`config.mk`:
```
export PLATFORM = ihp-sg13g2
export DESIGN_NAME = seg7_scan_driver
export DESIGN_NICKNAME = d
export VERILOG_FILES = /design/src/rtl/seg7_scan_driver.sv
export SDC_FILE = /design/constraint.sdc
export NUM_CORES = 1
export LEC_CHECK = 0
export BUFFER_PORTS_ARGS = -buffer_cell sg13g2_buf_2
export CORE_UTILIZATION = 50
export CTS_CLUSTER_DIAMETER = 200
export DETAILED_ROUTE_END_ITERATION = 7
export GPL_TIMING_DRIVEN = 0
export PLACE_DENSITY_LB_ADDON = 0.1
export SYNTH_ARGS = -nofsm -noshare
export SYNTH_HDL_FRONTEND = slang
export SYNTH_SLANG_ARGS = --single-unit
export TNS_END_PERCENT = 10
```
`constraint.sdc`:
```
create_clock -name clk -period 1.7 [get_ports clk]
set_input_delay 0 -clock clk [delete_from_list [all_inputs] [get_ports clk]]
set_output_delay 0 -clock clk [all_outputs]
set_load 0.02 [all_outputs]
```
`src/rtl/seg7_scan_driver.sv`:
```
// Multiplexed hex 7-segment scan driver with frame-synchronous double-buffered loads.
// Optional leading-zero suppression is enabled by defining LZ_BLANK_EN.
module seg7_scan_driver #(
   parameter int NUM_DIGITS     = 4,
   parameter int SCAN_DIV       = 50000,
   parameter int BLANK_CYCLES   = 500,
   parameter int SEG_ACTIVE_LOW = 1,
   parameter int AN_ACTIVE_LOW  = 1
) (
   input  logic                    clk,
   input  logic                    rst_n,
   input  logic [4*NUM_DIGITS-1:0] value,
   input  logic [NUM_DIGITS-1:0]   dp_in,
   input  logic [NUM_DIGITS-1:0]   digit_en,
   input  logic                    load,
   output logic [6:0]              seg,
   output logic                    dp,
   output logic [NUM_DIGITS-1:0]   an,
   output logic                    frame_start
);

   localparam int CNT_W = (SCAN_DIV > 1) ? $clog2(SCAN_DIV) : 1;
   localparam int IDX_W = (NUM_DIGITS > 1) ? $clog2(NUM_DIGITS) : 1;
   localparam logic [CNT_W-1:0] CNT_LAST  = CNT_W'(SCAN_DIV - 1);
   localparam logic [CNT_W-1:0] CNT_BLANK = CNT_W'(BLANK_CYCLES);
   localparam logic [IDX_W-1:0] IDX_LAST  = IDX_W'(NUM_DIGITS - 1);
   localparam logic [6:0] SEG_OFF = (SEG_ACTIVE_LOW != 0) ? 7'h7F : 7'h00;
   localparam logic [NUM_DIGITS-1:0] AN_OFF = (AN_ACTIVE_LOW != 0) ? '1 : '0;

   typedef struct packed {
      logic [4*NUM_DIGITS-1:0] value;
      logic [NUM_DIGITS-1:0]   dp;
      logic [NUM_DIGITS-1:0]   en;
   } disp_t;

   function automatic logic [6:0] hex_glyph(input logic [3:0] nib);
      unique case (nib)
         4'h0: hex_glyph = 7'b0111111;
         4'h1: hex_glyph = 7'b0000110;
         4'h2: hex_glyph = 7'b1011011;
         4'h3: hex_glyph = 7'b1001111;
         4'h4: hex_glyph = 7'b1100110;
         4'h5: hex_glyph = 7'b1101101;
         4'h6: hex_glyph = 7'b1111101;
         4'h7: hex_glyph = 7'b0000111;
         4'h8: hex_glyph = 7'b1111111;
         4'h9: hex_glyph = 7'b1101111;
         4'hA: hex_glyph = 7'b1110111;
         4'hB: hex_glyph = 7'b1111100;
         4'hC: hex_glyph = 7'b0111001;
         4'hD: hex_glyph = 7'b1011110;
         4'hE: hex_glyph = 7'b1111001;
         4'hF: hex_glyph = 7'b1110001;
      endcase
   endfunction

   logic [CNT_W-1:0]      cnt_q, cnt_d;
   logic [IDX_W-1:0]      idx_q, idx_d;
   disp_t                 pend_q, pend_d;
   disp_t                 shadow_q, shadow_d;
   logic                  pend_flag_q, pend_flag_d;
   logic [6:0]            seg_q, seg_d;
   logic                  dp_q, dp_d;
   logic [NUM_DIGITS-1:0] an_q, an_d;
   logic                  frame_start_q, frame_start_d;

   logic                  cnt_wrap, boundary;
   logic [NUM_DIGITS-1:0] show_en;
   logic [3:0]            cur_nib;
   logic                  cur_dp, cur_en;
   disp_t                 in_word;

`ifdef LZ_BLANK_EN
   logic [NUM_DIGITS-1:0] lz_mask;
   logic                  zero_above;

   // Digit i is a leading zero when it and every digit above it are zero; digit 0 always shows.
   always_comb begin
      lz_mask    = '0;
      zero_above = 1'b1;
      for (int i = NUM_DIGITS - 1; i > 0; i--) begin
         zero_above = zero_above && (shadow_q.value[4*i +: 4] == 4'h0);
         lz_mask[i] = zero_above;
      end
   end

   assign show_en = shadow_q.en & ~lz_mask;
`else
   assign show_en = shadow_q.en;
`endif

   assign in_word = '{value: value, dp: dp_in, en: digit_en};

   always_comb begin
      // NOTE: every signal gets a default before any branch so no latch is inferred.
      cnt_wrap    = (cnt_q == CNT_LAST);
      boundary    = cnt_wrap && (idx_q == IDX_LAST);
      cnt_d       = cnt_wrap ? '0 : cnt_q + 1'b1;
      idx_d       = idx_q;
      pend_d      = pend_q;
      pend_flag_d = pend_flag_q;
      shadow_d    = shadow_q;

      if (cnt_wrap) begin
         idx_d = (idx_q == IDX_LAST) ? '0 : idx_q + 1'b1;
      end

      // A load coinciding with the boundary bypasses the pending buffer.
      if (boundary) begin
         if (load) begin
            shadow_d = in_word;
         end else if (pend_flag_q) begin
            shadow_d = pend_q;
         end
         pend_flag_d = 1'b0;
      end else if (load) begin
         pend_d      = in_word;
         pend_flag_d = 1'b1;
      end

      cur_nib = '0;
      cur_dp  = 1'b0;
      cur_en  = 1'b0;
      for (int i = 0; i < NUM_DIGITS; i++) begin
         if (idx_q == IDX_W'(i)) begin
            cur_nib = shadow_q.value[4*i +: 4];
            cur_dp  = shadow_q.dp[i];
            cur_en  = show_en[i];
         end
      end

      an_d = AN_OFF;
      for (int i = 0; i < NUM_DIGITS; i++) begin
         if ((idx_q == IDX_W'(i)) && cur_en && (cnt_q >= CNT_BLANK)) begin
            an_d[i] = ~AN_OFF[i];
         end
      end

      seg_d         = hex_glyph(cur_nib) ^ SEG_OFF;
      dp_d          = cur_dp ^ SEG_OFF[0];
      frame_start_d = boundary;
   end

   // NOTE: sequential state uses non-blocking assignments so all flops update together.
   always_ff @(posedge clk or negedge rst_n) begin
      if (!rst_n) begin
         cnt_q         <= '0;
         idx_q         <= '0;
         pend_q        <= '0;
         shadow_q      <= '0;
         pend_flag_q   <= 1'b0;
         seg_q         <= SEG_OFF;
         dp_q          <= SEG_OFF[0];
         an_q          <= AN_OFF;
         frame_start_q <= 1'b0;
      end else begin
         cnt_q         <= cnt_d;
         idx_q         <= idx_d;
         pend_q        <= pend_d;
         shadow_q      <= shadow_d;
         pend_flag_q   <= pend_flag_d;
         seg_q         <= seg_d;
         dp_q          <= dp_d;
         an_q          <= an_d;
         frame_start_q <= frame_start_d;
      end
   end

   assign seg         = seg_q;
   assign dp          = dp_q;
   assign an          = an_q;
   assign frame_start = frame_start_q;

endmodule

```
==> results of run 1 <==
[per-stage QoR]
stage / hold WS (ns) / util (%) / std cells / setup slack (ns) / power [uW]
global placement: 0.1882 / 54.54 / 481 / 0.2243 / 2837
floorplan: 0.09701 / - / 442 / 0.3578 / 2748
CTS: 0.05132 / 62.40 / 573 / 0.006096 / 4079
finish: 0.04150 / 62.66 / 574 / 0.1090 / 4055
detailed placement: 0.1876 / 56.65 / 525 / -0.3027 / 2852
global route: 0.04751 / 62.66 / 574 / 0.01786 / 4183
[area by class of cell]
| class | instances | area [um^2] |
|---|---|---|
| Inverter | 47 | 257.6 |
| Fill cell | 762 | 5659 |
| Multi-Input combinational cell | 274 | 3166 |
| Timing Repair Buffer | 116 | 1192 |
| Buffer | 40 | 567.9 |
| Sequential cell | 80 | 3919 |
| Clock buffer | 17 | 391.9 |
[synth_stat cells, drive strengths merged (3+ instances only)]
cell,count,area share [%]
buf,39,6.9
xnor2,9,1.7
a21oi,27,3.1
nand4,28,3.9
inv,47,3.3
nor2b,25,2.9
nor2,16,1.5
a22oi,3,0.41
nand3,8,0.92
nand2b,4,0.46
mux2,25,5.7
xor2,6,1.1
and2,5,0.57
mux4,5,2.4
nor4,5,0.69
a221oi,25,4.6
nor3,9,1.1
o21ai,30,3.4
dfrbpq,80,50
or2,26,3.2
nand2,9,0.83
[power by group through the flow]
stage	registers, uW	clock network, uW	logic (uW)
after floorplan	2620	0	129
after global placement	2630	0	206
after detailed placement	2630	0	224
after CTS	2610	1210	261
after global routing	2610	1280	285
final	2610	1190	260
[routing by layer]
metal | global-route usage, % | routed length [um] | vias to the layer above
Metal1 | - | - | 1880
Metal2 | 21.82 | 8248 | 1706
Metal3 | 12.54 | 6592 | 132
Metal4 | 0.1402 | 801 | 3
Metal5 | 0 | 28 | -
[final timing paths]
| path | to | cells after the start |
|---|---|---|
| min in group clk | show_en[1] | 4 |
| max in group asynchronous | show_en[2] | 4 |
| worst min register to register | cnt_q[13] | 1 |
| worst min-delay path | show_en[3] | 2 |
| worst max-delay path | pend_q[18] | 11 |
| worst max register to register | pend_q[18] | 11 |
[logic make-up after synthesis]
kind of cell,count (synthesis)
flops,80
simple gates,142
xor+xnor,15
mux,30
buf+inv,88
compound gates,87
[cells in the final DEF, fill, tap and decap left out, types with 10 or more instances in the layout]
| cell | netlist | routed |
|---|---|---|
| dfrbpq_1 | 80 | 80 |
| buf_1 | 20 | 58 |
| buf_2 | 2 | 50 |
| inv_1 | 46 | 46 |
| o21ai_1 | 30 | 30 |
| nand4_1 | 28 | 28 |
| a21oi_1 | 27 | 27 |
| nor2b_1 | 25 | 25 |
| buf_8 | 8 | 25 |
| a221oi_1 | 25 | 25 |
| mux2_1 | 25 | 25 |
| dlygate4sd3_1 | 0 | 25 |
| or2_1 | 16 | 16 |
| nor2_1 | 16 | 16 |
| buf_4 | 7 | 11 |
| or2_2 | 10 | 10 |
[sequential cells by signal (all words and copies together), names as in the netlist]
signal,count
pend_q,24
an,4
dp,1
shadow_q,20
show_en,4
idx_q,2
seg,7
cnt_q,16
pend_flag_q,1
frame_start,1
[repair_timing]
action | in CTS | in global routing
setup endpoints to repair | 40 | 37
pin swaps | 4 | 2
cloned | 0 | 0
hold buffers | 25 | 0
gates resized for setup | 10 | 7
endpoints found under the hold margin | 48 | 0
setup buffers | 6 | 2
[critical path, delay by kind of cell (launching register included)]
| family | cells | cell delay [ns] |
|---|---|---|
| mux | 1 | 0.17 |
| simple gates | 2 | 0.22 |
| flops | 1 | 0.17 |
| buf+inv | 7 | 0.74 |
| compound gates | 1 | 0.17 |
==> results.sh, run 1 <==
export IMPL_dr_pass1_iters=5
export IMPL_synth_comb_area_leader="simple AND/OR/NAND/NOR gates"
export IMPL_die_h_um=160.8
export IMPL_outcome="finished, violations left"
export IMPL_synth_cells=442
export IMPL_cts_sinks=80
export IMPL_netSwitchingPower_uw=633.5
export IMPL_crit_fanout=8
export IMPL_yosys_warnings=1
export IMPL_cpMostUsedCell="buf_4"
export IMPL_totalWireLength_um=15670
export IMPL_cts_tree="done"
export IMPL_p_leak_uw=0.4231
export IMPL_synth_distinct_cells=34
export IMPL_required_ns=1.91
export IMPL_syn_num_nets=469
export IMPL_crit_type="reg2reg"
export IMPL_drv_fanout=1
export IMPL_cp_end_kind="flip-flop"
export IMPL_antenna_found_initial=0
export IMPL_track_usage_pct=8.347
export IMPL_cp_cell_sequence="buf_4, buf_8, and2_1, buf_4, buf_2, nand3_1, o21ai_1, buf_8, buf_16, buf_4, mux2_1"
export IMPL_cpMaxStageDelayCell="dfrbpq_1"
export IMPL_yosys_register_bits=80
export IMPL_place_area_mm2=0.008584
export IMPL_crit_start="idx_q[1]"
export IMPL_start_util_pct=52.20
export IMPL_powerDensity_mw_per_mm2=427.1
export IMPL_max_cap_viol_count=0
export IMPL_htreeDepth=4
export IMPL_r2r_setup_slack_ns=0.11
export IMPL_final_nets=603
export IMPL_rows=32
export IMPL_drt_iter0_markers=208
export IMPL_clk_pin_slew_ns=0.03
export IMPL_clock_skew_ns=0.005080
export IMPL_final_setup_tns_ns=0
export IMPL_critPathMaxStageDelay_ns=0.17
export IMPL_die_area_mm2=0.02585
export IMPL_violations="fanout limit"
export IMPL_via_per_inst=6.483
export IMPL_fp_dieW_um=160.8
export IMPL_yosys_most_used_dff="dfrbpq_1"
export IMPL_hp_class="in2async"
export IMPL_grt_pass1_vias=3802
export IMPL_grt_ovfl_total=0
export IMPL_worstMarginPinSlew_ns=0.3239
export IMPL_ir_drop_uv=5853
export IMPL_clkPwrFrac_pct=29.3
export IMPL_rsz0062_at_grt="no"
export IMPL_layout_drive_gt1_share_pct=17.60
export IMPL_setup_viol=0
export IMPL_critical_path_startpoint_type="flip-flop"
export IMPL_place_congestion=0.4676
export IMPL_num_vias=3721
export IMPL_numCtsBuffers=17
export IMPL_root_buffer="buf_4"
export IMPL_tap_cells=0
export IMPL_dp_hpwl_um=11880
export IMPL_num_antenna_cells=0
export IMPL_clk_latency_ns=0.33
export IMPL_fin_crit_sh_pct=93.59
export IMPL_synth_area_per_cell_um2=17.90
export IMPL_wl_per_cell_um=27.30
export IMPL_fin_crit_ns=1.591
export IMPL_ant_nets=0
export IMPL_swShare_pct=15.62
export IMPL_syn2layout_area_growth_pct=20.02
export IMPL_drc=0
export IMPL_slew_headroom_pct=87.08
export IMPL_r2r_start="idx_q[1]"
export IMPL_seqPwrFrac_pct=64.3
export IMPL_hold_viol=0
export IMPL_io_pins=40
export IMPL_synth_mux_area_share_pct=8.142
export IMPL_fmax_mhz=628.5
export IMPL_p_int_uw=3421
export IMPL_clock_path_buffers=2
export IMPL_final_max_slew_viol_count=0
export IMPL_synth_compound_area_share_pct=11.86
export IMPL_grt_start_max_net_pins=17
export IMPL_comb_power_share_pct=6.4
export IMPL_arrival_ns=1.80
export IMPL_syn_area_mm2=0.007911
export IMPL_core_mm2=0.01515
export IMPL_grt_pass1_wl_um=24740
export IMPL_port_buffers=39
export IMPL_yosys_area_share_simple_pct=17.20
export IMPL_synthXorXnorAreaFrac_pct=2.752
export IMPL_fin_area_mm2=0.009495
export IMPL_yosysSeqAreaShare_pct=49.54
No activity file was read; power rests on OpenSTA's default activity.
==> run 2: changes to the inputs <==
PLACE_DENSITY_LB_ADDON = 0.08   (was 0.1)
==> run 2 against run 1 <==
The flow still finishes with violations (fanout limit); die area did not move; maximum frequency fell by 1.5%; core utilization fell by 0.096 points; sequential cell count did not move; setup slack got worse by 0.023 ns; non-clock buffer count did not move; clock power barely moved; wire length rose by 0.93%; first-iteration DRC count rose by 38%; final area fell by 0.15%; critical path type unchanged; largest cell class unchanged.
==> results.sh, run 2 (same netlist as run 1, synthesis figures left out) <==
export IMPL_seqCellArea_mm2=0.003921
export IMPL_place_congestion=0.4708
export IMPL_critical_path_startpoint_type="flip-flop"
export IMPL_tap_cells=0
export IMPL_fmax_mhz=619.4
export IMPL_fin_crit_ns=1.614
export IMPL_crit_type="reg2reg"
export IMPL_crit_fanout=8
export IMPL_track_usage_pct=8.626
export IMPL_required_ns=1.89
export IMPL_port_buffers=39
export IMPL_drc=0
export IMPL_cts_sinks=80
export IMPL_slew_headroom_pct=86.73
export IMPL_rsz0062_at_grt="yes"
export IMPL_pre_cts_ws_ns=-0.3135
export IMPL_htreeDepth=4
export IMPL_final_nets=603
export IMPL_clock_skew_ns=0.004295
export IMPL_cp_end_kind="flip-flop"
export IMPL_regMostFlops="pend_q"
export IMPL_powerDensity_mw_per_mm2=428.2
export IMPL_outcome="finished, violations left"
export IMPL_grt_start_max_net_pins=17
export IMPL_dr_pass1_iters=5
export IMPL_cp_cell_sequence="buf_4, buf_4, and2_1, buf_4, buf_4, nand3_1, buf_1, nor3_2, buf_8, buf_2, a221oi_1"
export IMPL_fp_dieW_um=160.8
export IMPL_fillers=764
export IMPL_dpl_cell_count=526
export IMPL_core_mm2=0.01515
export IMPL_largest_reg_flops=24
export IMPL_drt_iter0_markers=288
export IMPL_wl_metal3_um=6656
export IMPL_via_per_inst=6.362
export IMPL_die_h_um=160.8
export IMPL_die_area_mm2=0.02585
export IMPL_ir_drop_uv=7717
export IMPL_dp_hpwl_um=11960
export IMPL_setup_viol=0
export IMPL_critPathMaxStageDelay_ns=0.18
export IMPL_mostFrequentLayoutCell="dfrbpq_1"
export IMPL_wl_per_cell_um=27.55
export IMPL_cpMaxStageDelayCell="nor3_2"
export IMPL_crit_buf_inv=7
export IMPL_fin_cells=574
export IMPL_final_max_slew_viol_count=0
export IMPL_clk_pin_slew_ns=0.03
export IMPL_metal2_length_um=8124
export IMPL_wl_metal4_um=1035
export IMPL_arrival_ns=1.81
export IMPL_grt_pass1_vias=3827
export IMPL_num_vias=3652
export IMPL_top_regs="pend_q (24), shadow_q (20), cnt_q (16)"
export IMPL_r2r_setup_slack_ns=0.09
export IMPL_layout_drive_gt1_share_pct=17.25
export IMPL_violations="fanout limit"
export IMPL_numCtsBuffers=17
export IMPL_ant_nets=0
export IMPL_clk_latency_ns=0.33
export IMPL_io_pins=40
export IMPL_totalWireLength_um=15820
export IMPL_start_util_pct=52.20
export IMPL_hold_viol=0
export IMPL_grt_ovfl_total=0
export IMPL_worstMarginPinSlew_ns=0.3326
export IMPL_multi_input_area_mm2=0.003161
export IMPL_antenna_found_initial=0
export IMPL_setup_ws_ns=0.08552
export IMPL_path_delay_family="buffers and inverters"
export IMPL_root_buffer="buf_4"
export IMPL_clock_path_buffers=2
export IMPL_final_cell_mix="dfrbpq_1 (79), buf_1 (61), buf_2 (46), inv_1 (46), o21ai_1 (30)"
export IMPL_drv_fanout=1
export IMPL_cpMostUsedCell="buf_4"
export IMPL_syn2layout_area_growth_pct=19.84
export IMPL_grt_pass1_wl_um=25500
export IMPL_fin_crit_sh_pct=94.97
export IMPL_cts_tree="done"
export IMPL_fin_util_pct=62.56
export IMPL_max_cap_viol_count=0
export IMPL_p_leak_uw=0.4230
export IMPL_rows=32
export IMPL_hp_class="in2async"
export IMPL_num_antenna_cells=0
[run 2: power by group]
part / switching (uW) / internal (uW)
Sequential: 34.5 / 2570
Clock: 485 / 708
Combinational: 119 / 139
[run 2: layer usage]
metal / vias to the layer above / share of wire (%) / GRT usage (%)
Metal1: 1876 / - / -
Metal2: 1649 / 51 / 22.66
Metal3: 127 / 42 / 12.88
Metal4: 0 / 6.5 / 0.1402
Metal5: - / 0 / 0
[run 2: path summary, 6_finish.rpt]
kind	from	to	depth (start not counted)
setup / recovery	idx_q[1]	shadow_q[9]	11
hold / removal	rst_n	show_en[3]	2
min in group clk	load	show_en[3]	3
max in group asynchronous	rst_n	frame_start	6
hold reg to reg	show_en[2]	an[2]	2
setup reg to reg	idx_q[1]	shadow_q[9]	11
[run 2: layout make-up]
type	count	share of cell area, %
Multi-Input combinational cell	274	33.34
Timing Repair Buffer	116	12.46
Clock buffer	17	4.134
Inverter	47	2.718
Buffer	40	5.990
Sequential cell	80	41.36
[run 2: metrics by stage]
step / area, um^2 / hold WS, ns / power, uW / setup TNS [ns]
2_1_floorplan: 7911 / 0.09701 / 2748 / 0
3_3_place_gp: 8265 / 0.1839 / 2838 / 0
3_5_place_dp: 8591 / 0.1852 / 2852 / -8.454
4_1_cts: 9431 / 0.003033 / 4084 / 0
5_1_grt: 9480 / 0.002200 / 4195 / -0.001335
6_report: 9480 / 0.006578 / 4060 / 0
[run 2: repair_timing]
action                                  CTS  global route
pin swaps                                 4             4
hold endpoints to repair                 48             0
endpoints found under the setup margin   40            35
hold buffers                             24             0
setup buffers                             4             4
resized for setup                        11             7
==> run 3: changes to the inputs <==
CORE_UTILIZATION = 60   (was 50)
==> run 3 against run 2 <==
The run still ends with fanout limit unresolved; sequential cell count is the same; core utilization grew 11 points; critical endpoint is now pend_q[1]; worst hold slack gained 0.048 ns; setup slack lost 0.013 ns; critical path type unchanged; wire length grew 0.28%; first-iteration DRC count grew 26%; non-clock buffer count shrank 1; sequential share of layout area is essentially flat; global-route usage grew 1.4 points; sequential power is essentially flat; die area shrank 13%; maximum frequency shrank 0.81%.
==> results.sh, run 3 (same netlist as run 1, synthesis figures left out) <==
export IMPL_outcome="finished, violations left"
export IMPL_violations="fanout limit"
export IMPL_core_mm2=0.01295
export IMPL_totalWireLength_um=15860
export IMPL_wl_per_cell_um=27.68
export IMPL_start_util_pct=61.06
export IMPL_setup_viol=0
export IMPL_top_regs="pend_q (24), shadow_q (20), cnt_q (16)"
export IMPL_port_buffers=39
export IMPL_r2r_setup_slack_ns=0.07
export IMPL_dp_hpwl_um=11640
export IMPL_worstMarginPinSlew_ns=0.3570
export IMPL_critical_path_startpoint_type="flip-flop"
export IMPL_die_h_um=149.8
export IMPL_numCtsBuffers=17
export IMPL_syn2layout_area_growth_pct=19.89
export IMPL_fmax_mhz=614.4
export IMPL_crit_type="reg2reg"
export IMPL_antenna_found_initial=0
export IMPL_rr_endpoint="pend_q[1]"
export IMPL_drc=0
export IMPL_root_buffer="buf_4"
export IMPL_hold_viol=0
export IMPL_mostFrequentLayoutCell="dfrbpq_1"
export IMPL_grt_pass1_vias=3871
export IMPL_drv_fanout=1
export IMPL_hp_class="in2async"
export IMPL_dpl_cell_count=525
export IMPL_drt_iter0_markers=363
export IMPL_track_usage_pct=10.00
export IMPL_rr_worst_depth=11
export IMPL_cp_end_kind="flip-flop"
export IMPL_place_area_mm2=0.008584
export IMPL_clk_latency_ns=0.34
export IMPL_tap_cells=0
export IMPL_cp_cell_sequence="buf_4, buf_4, and2_1, buf_4, buf_2, nand3_1, o21ai_1, buf_8, buf_16, buf_4, mux2_1"
export IMPL_fp_dieW_um=149.8
export IMPL_timing_hold_ws_ns=0.05486
export IMPL_die_area_mm2=0.02245
export IMPL_cpMaxStageDelayCell="o21ai_1"
export IMPL_clock_path_buffers=2
export IMPL_htreeDepth=4
export IMPL_io_pins=40
export IMPL_cpMostUsedCell="buf_4"
export IMPL_setup_ws_ns=0.07240
export IMPL_layout_drive_gt1_share_pct=17.45
export IMPL_final_cell_mix="dfrbpq_1 (80), buf_1 (57), buf_2 (48), inv_1 (46), o21ai_1 (30)"
export IMPL_num_antenna_cells=0
export IMPL_cts_sinks=80
export IMPL_grt_start_max_net_pins=17
export IMPL_max_cap_viol_count=0
export IMPL_grt_ovfl_total=0
export IMPL_critPathMaxStageDelay_ns=0.18
export IMPL_via_per_inst=6.712
export IMPL_final_setup_tns_ns=0
export IMPL_r2r_start="idx_q[1]"
export IMPL_fin_cells=573
export IMPL_p_leak_uw=0.2888
export IMPL_fin_area_mm2=0.009484
export IMPL_num_vias=3846
export IMPL_grt_pass1_wl_um=25070
export IMPL_fin_crit_ns=1.628
export IMPL_largest_reg_flops=24
export IMPL_clock_skew_ns=0.002620
export IMPL_required_ns=1.92
export IMPL_arrival_ns=1.85
export IMPL_place_congestion=0.4693
export IMPL_clk_pin_slew_ns=0.03
export IMPL_crit_fanout=8
export IMPL_final_max_slew_viol_count=0
export IMPL_final_nets=602
export IMPL_regMostFlops="pend_q"
export IMPL_ir_drop_uv=3455
export IMPL_fin_crit_sh_pct=95.74
export IMPL_cts_tree="done"
export IMPL_slew_headroom_pct=85.76
export IMPL_dr_pass1_iters=4
export IMPL_pre_cts_ws_ns=-0.3201
export IMPL_rows=30
export IMPL_ant_nets=0
export IMPL_powerDensity_mw_per_mm2=428.1
run 3: changes by cell type in the layout (fill, tap and decap cells not counted):
cell           before  now
dfrbpq_1           79   80
buf_2              46   48
buf_1              61   57
dlygate4sd3_1      24   25
dfrbpq_2            1    0
run 3: metal layers:
| layer | global-route usage, % | up-vias | routed length, um |
|---|---|---|---|
| Metal1 | - | 1874 | - |
| Metal2 | 26.19 | 1776 | 8010 |
| Metal3 | 14.69 | 194 | 6630 |
| Metal4 | 0.4962 | 2 | 1204 |
| Metal5 | 0 | - | 14 |
run 3: what timing repair did:
action | CTS | global route
endpoints found under the hold margin | 48 | 0
endpoints found under the setup margin | 40 | 37
hold buffers | 25 | 0
resized for setup | 10 | 7
setup buffers | 6 | 1
pin swaps | 4 | 4
run 3: cell type report:
type | count | area, um^2
Sequential cell | 80 | 3919
Fill cell | 566 | 3471
Multi-Input combinational cell | 274 | 3161
Timing Repair Buffer | 115 | 1187
Buffer | 40 | 567.9
Clock buffer | 17 | 391.9
Inverter | 47 | 257.6
run 3: per-stage QoR:
stage / total power [uW] / util [%]
3_5_place_dp: 2854 / 66.26
3_3_place_gp: 2835 / 63.80
4_1_cts: 4078 / 72.98
2_1_floorplan: 2748 / -
5_1_grt: 4184 / 73.21
6_report: 4060 / 73.21
run 3: worst max-delay path by stage:
stage | slack [ns] | cells after the start | startpoint | to
6_report | 0.07 | 11 | idx_q[1] | pend_q[1]
4_1_cts | 0.02 | 9 | cnt_q[13] | pend_q[1]
3_5_place_dp | -0.32 | 11 | idx_q[1] | pend_q[21]
3_3_place_gp | 0.22 | 6 | cnt_q[10] | shadow_q[15]
5_1_grt | -0.03 | 12 | idx_q[1] | shadow_q[11]
2_1_floorplan | 0.36 | 7 | cnt_q[10] | pend_q[10]
run 3: where the power goes:
part           internal (uW)  total [uW]  switching, uW
sequential              2570        2610           35.6
combinational            140         262            122
clock                    709        1190            480
run 3: worst max-delay path: cells and delay by family (launching register included):
kind / cells / cell delay, ns
buf+inv: 7 / 0.76
compound gates: 1 / 0.18
simple gates: 2 / 0.22
flops: 1 / 0.17
mux: 1 / 0.18
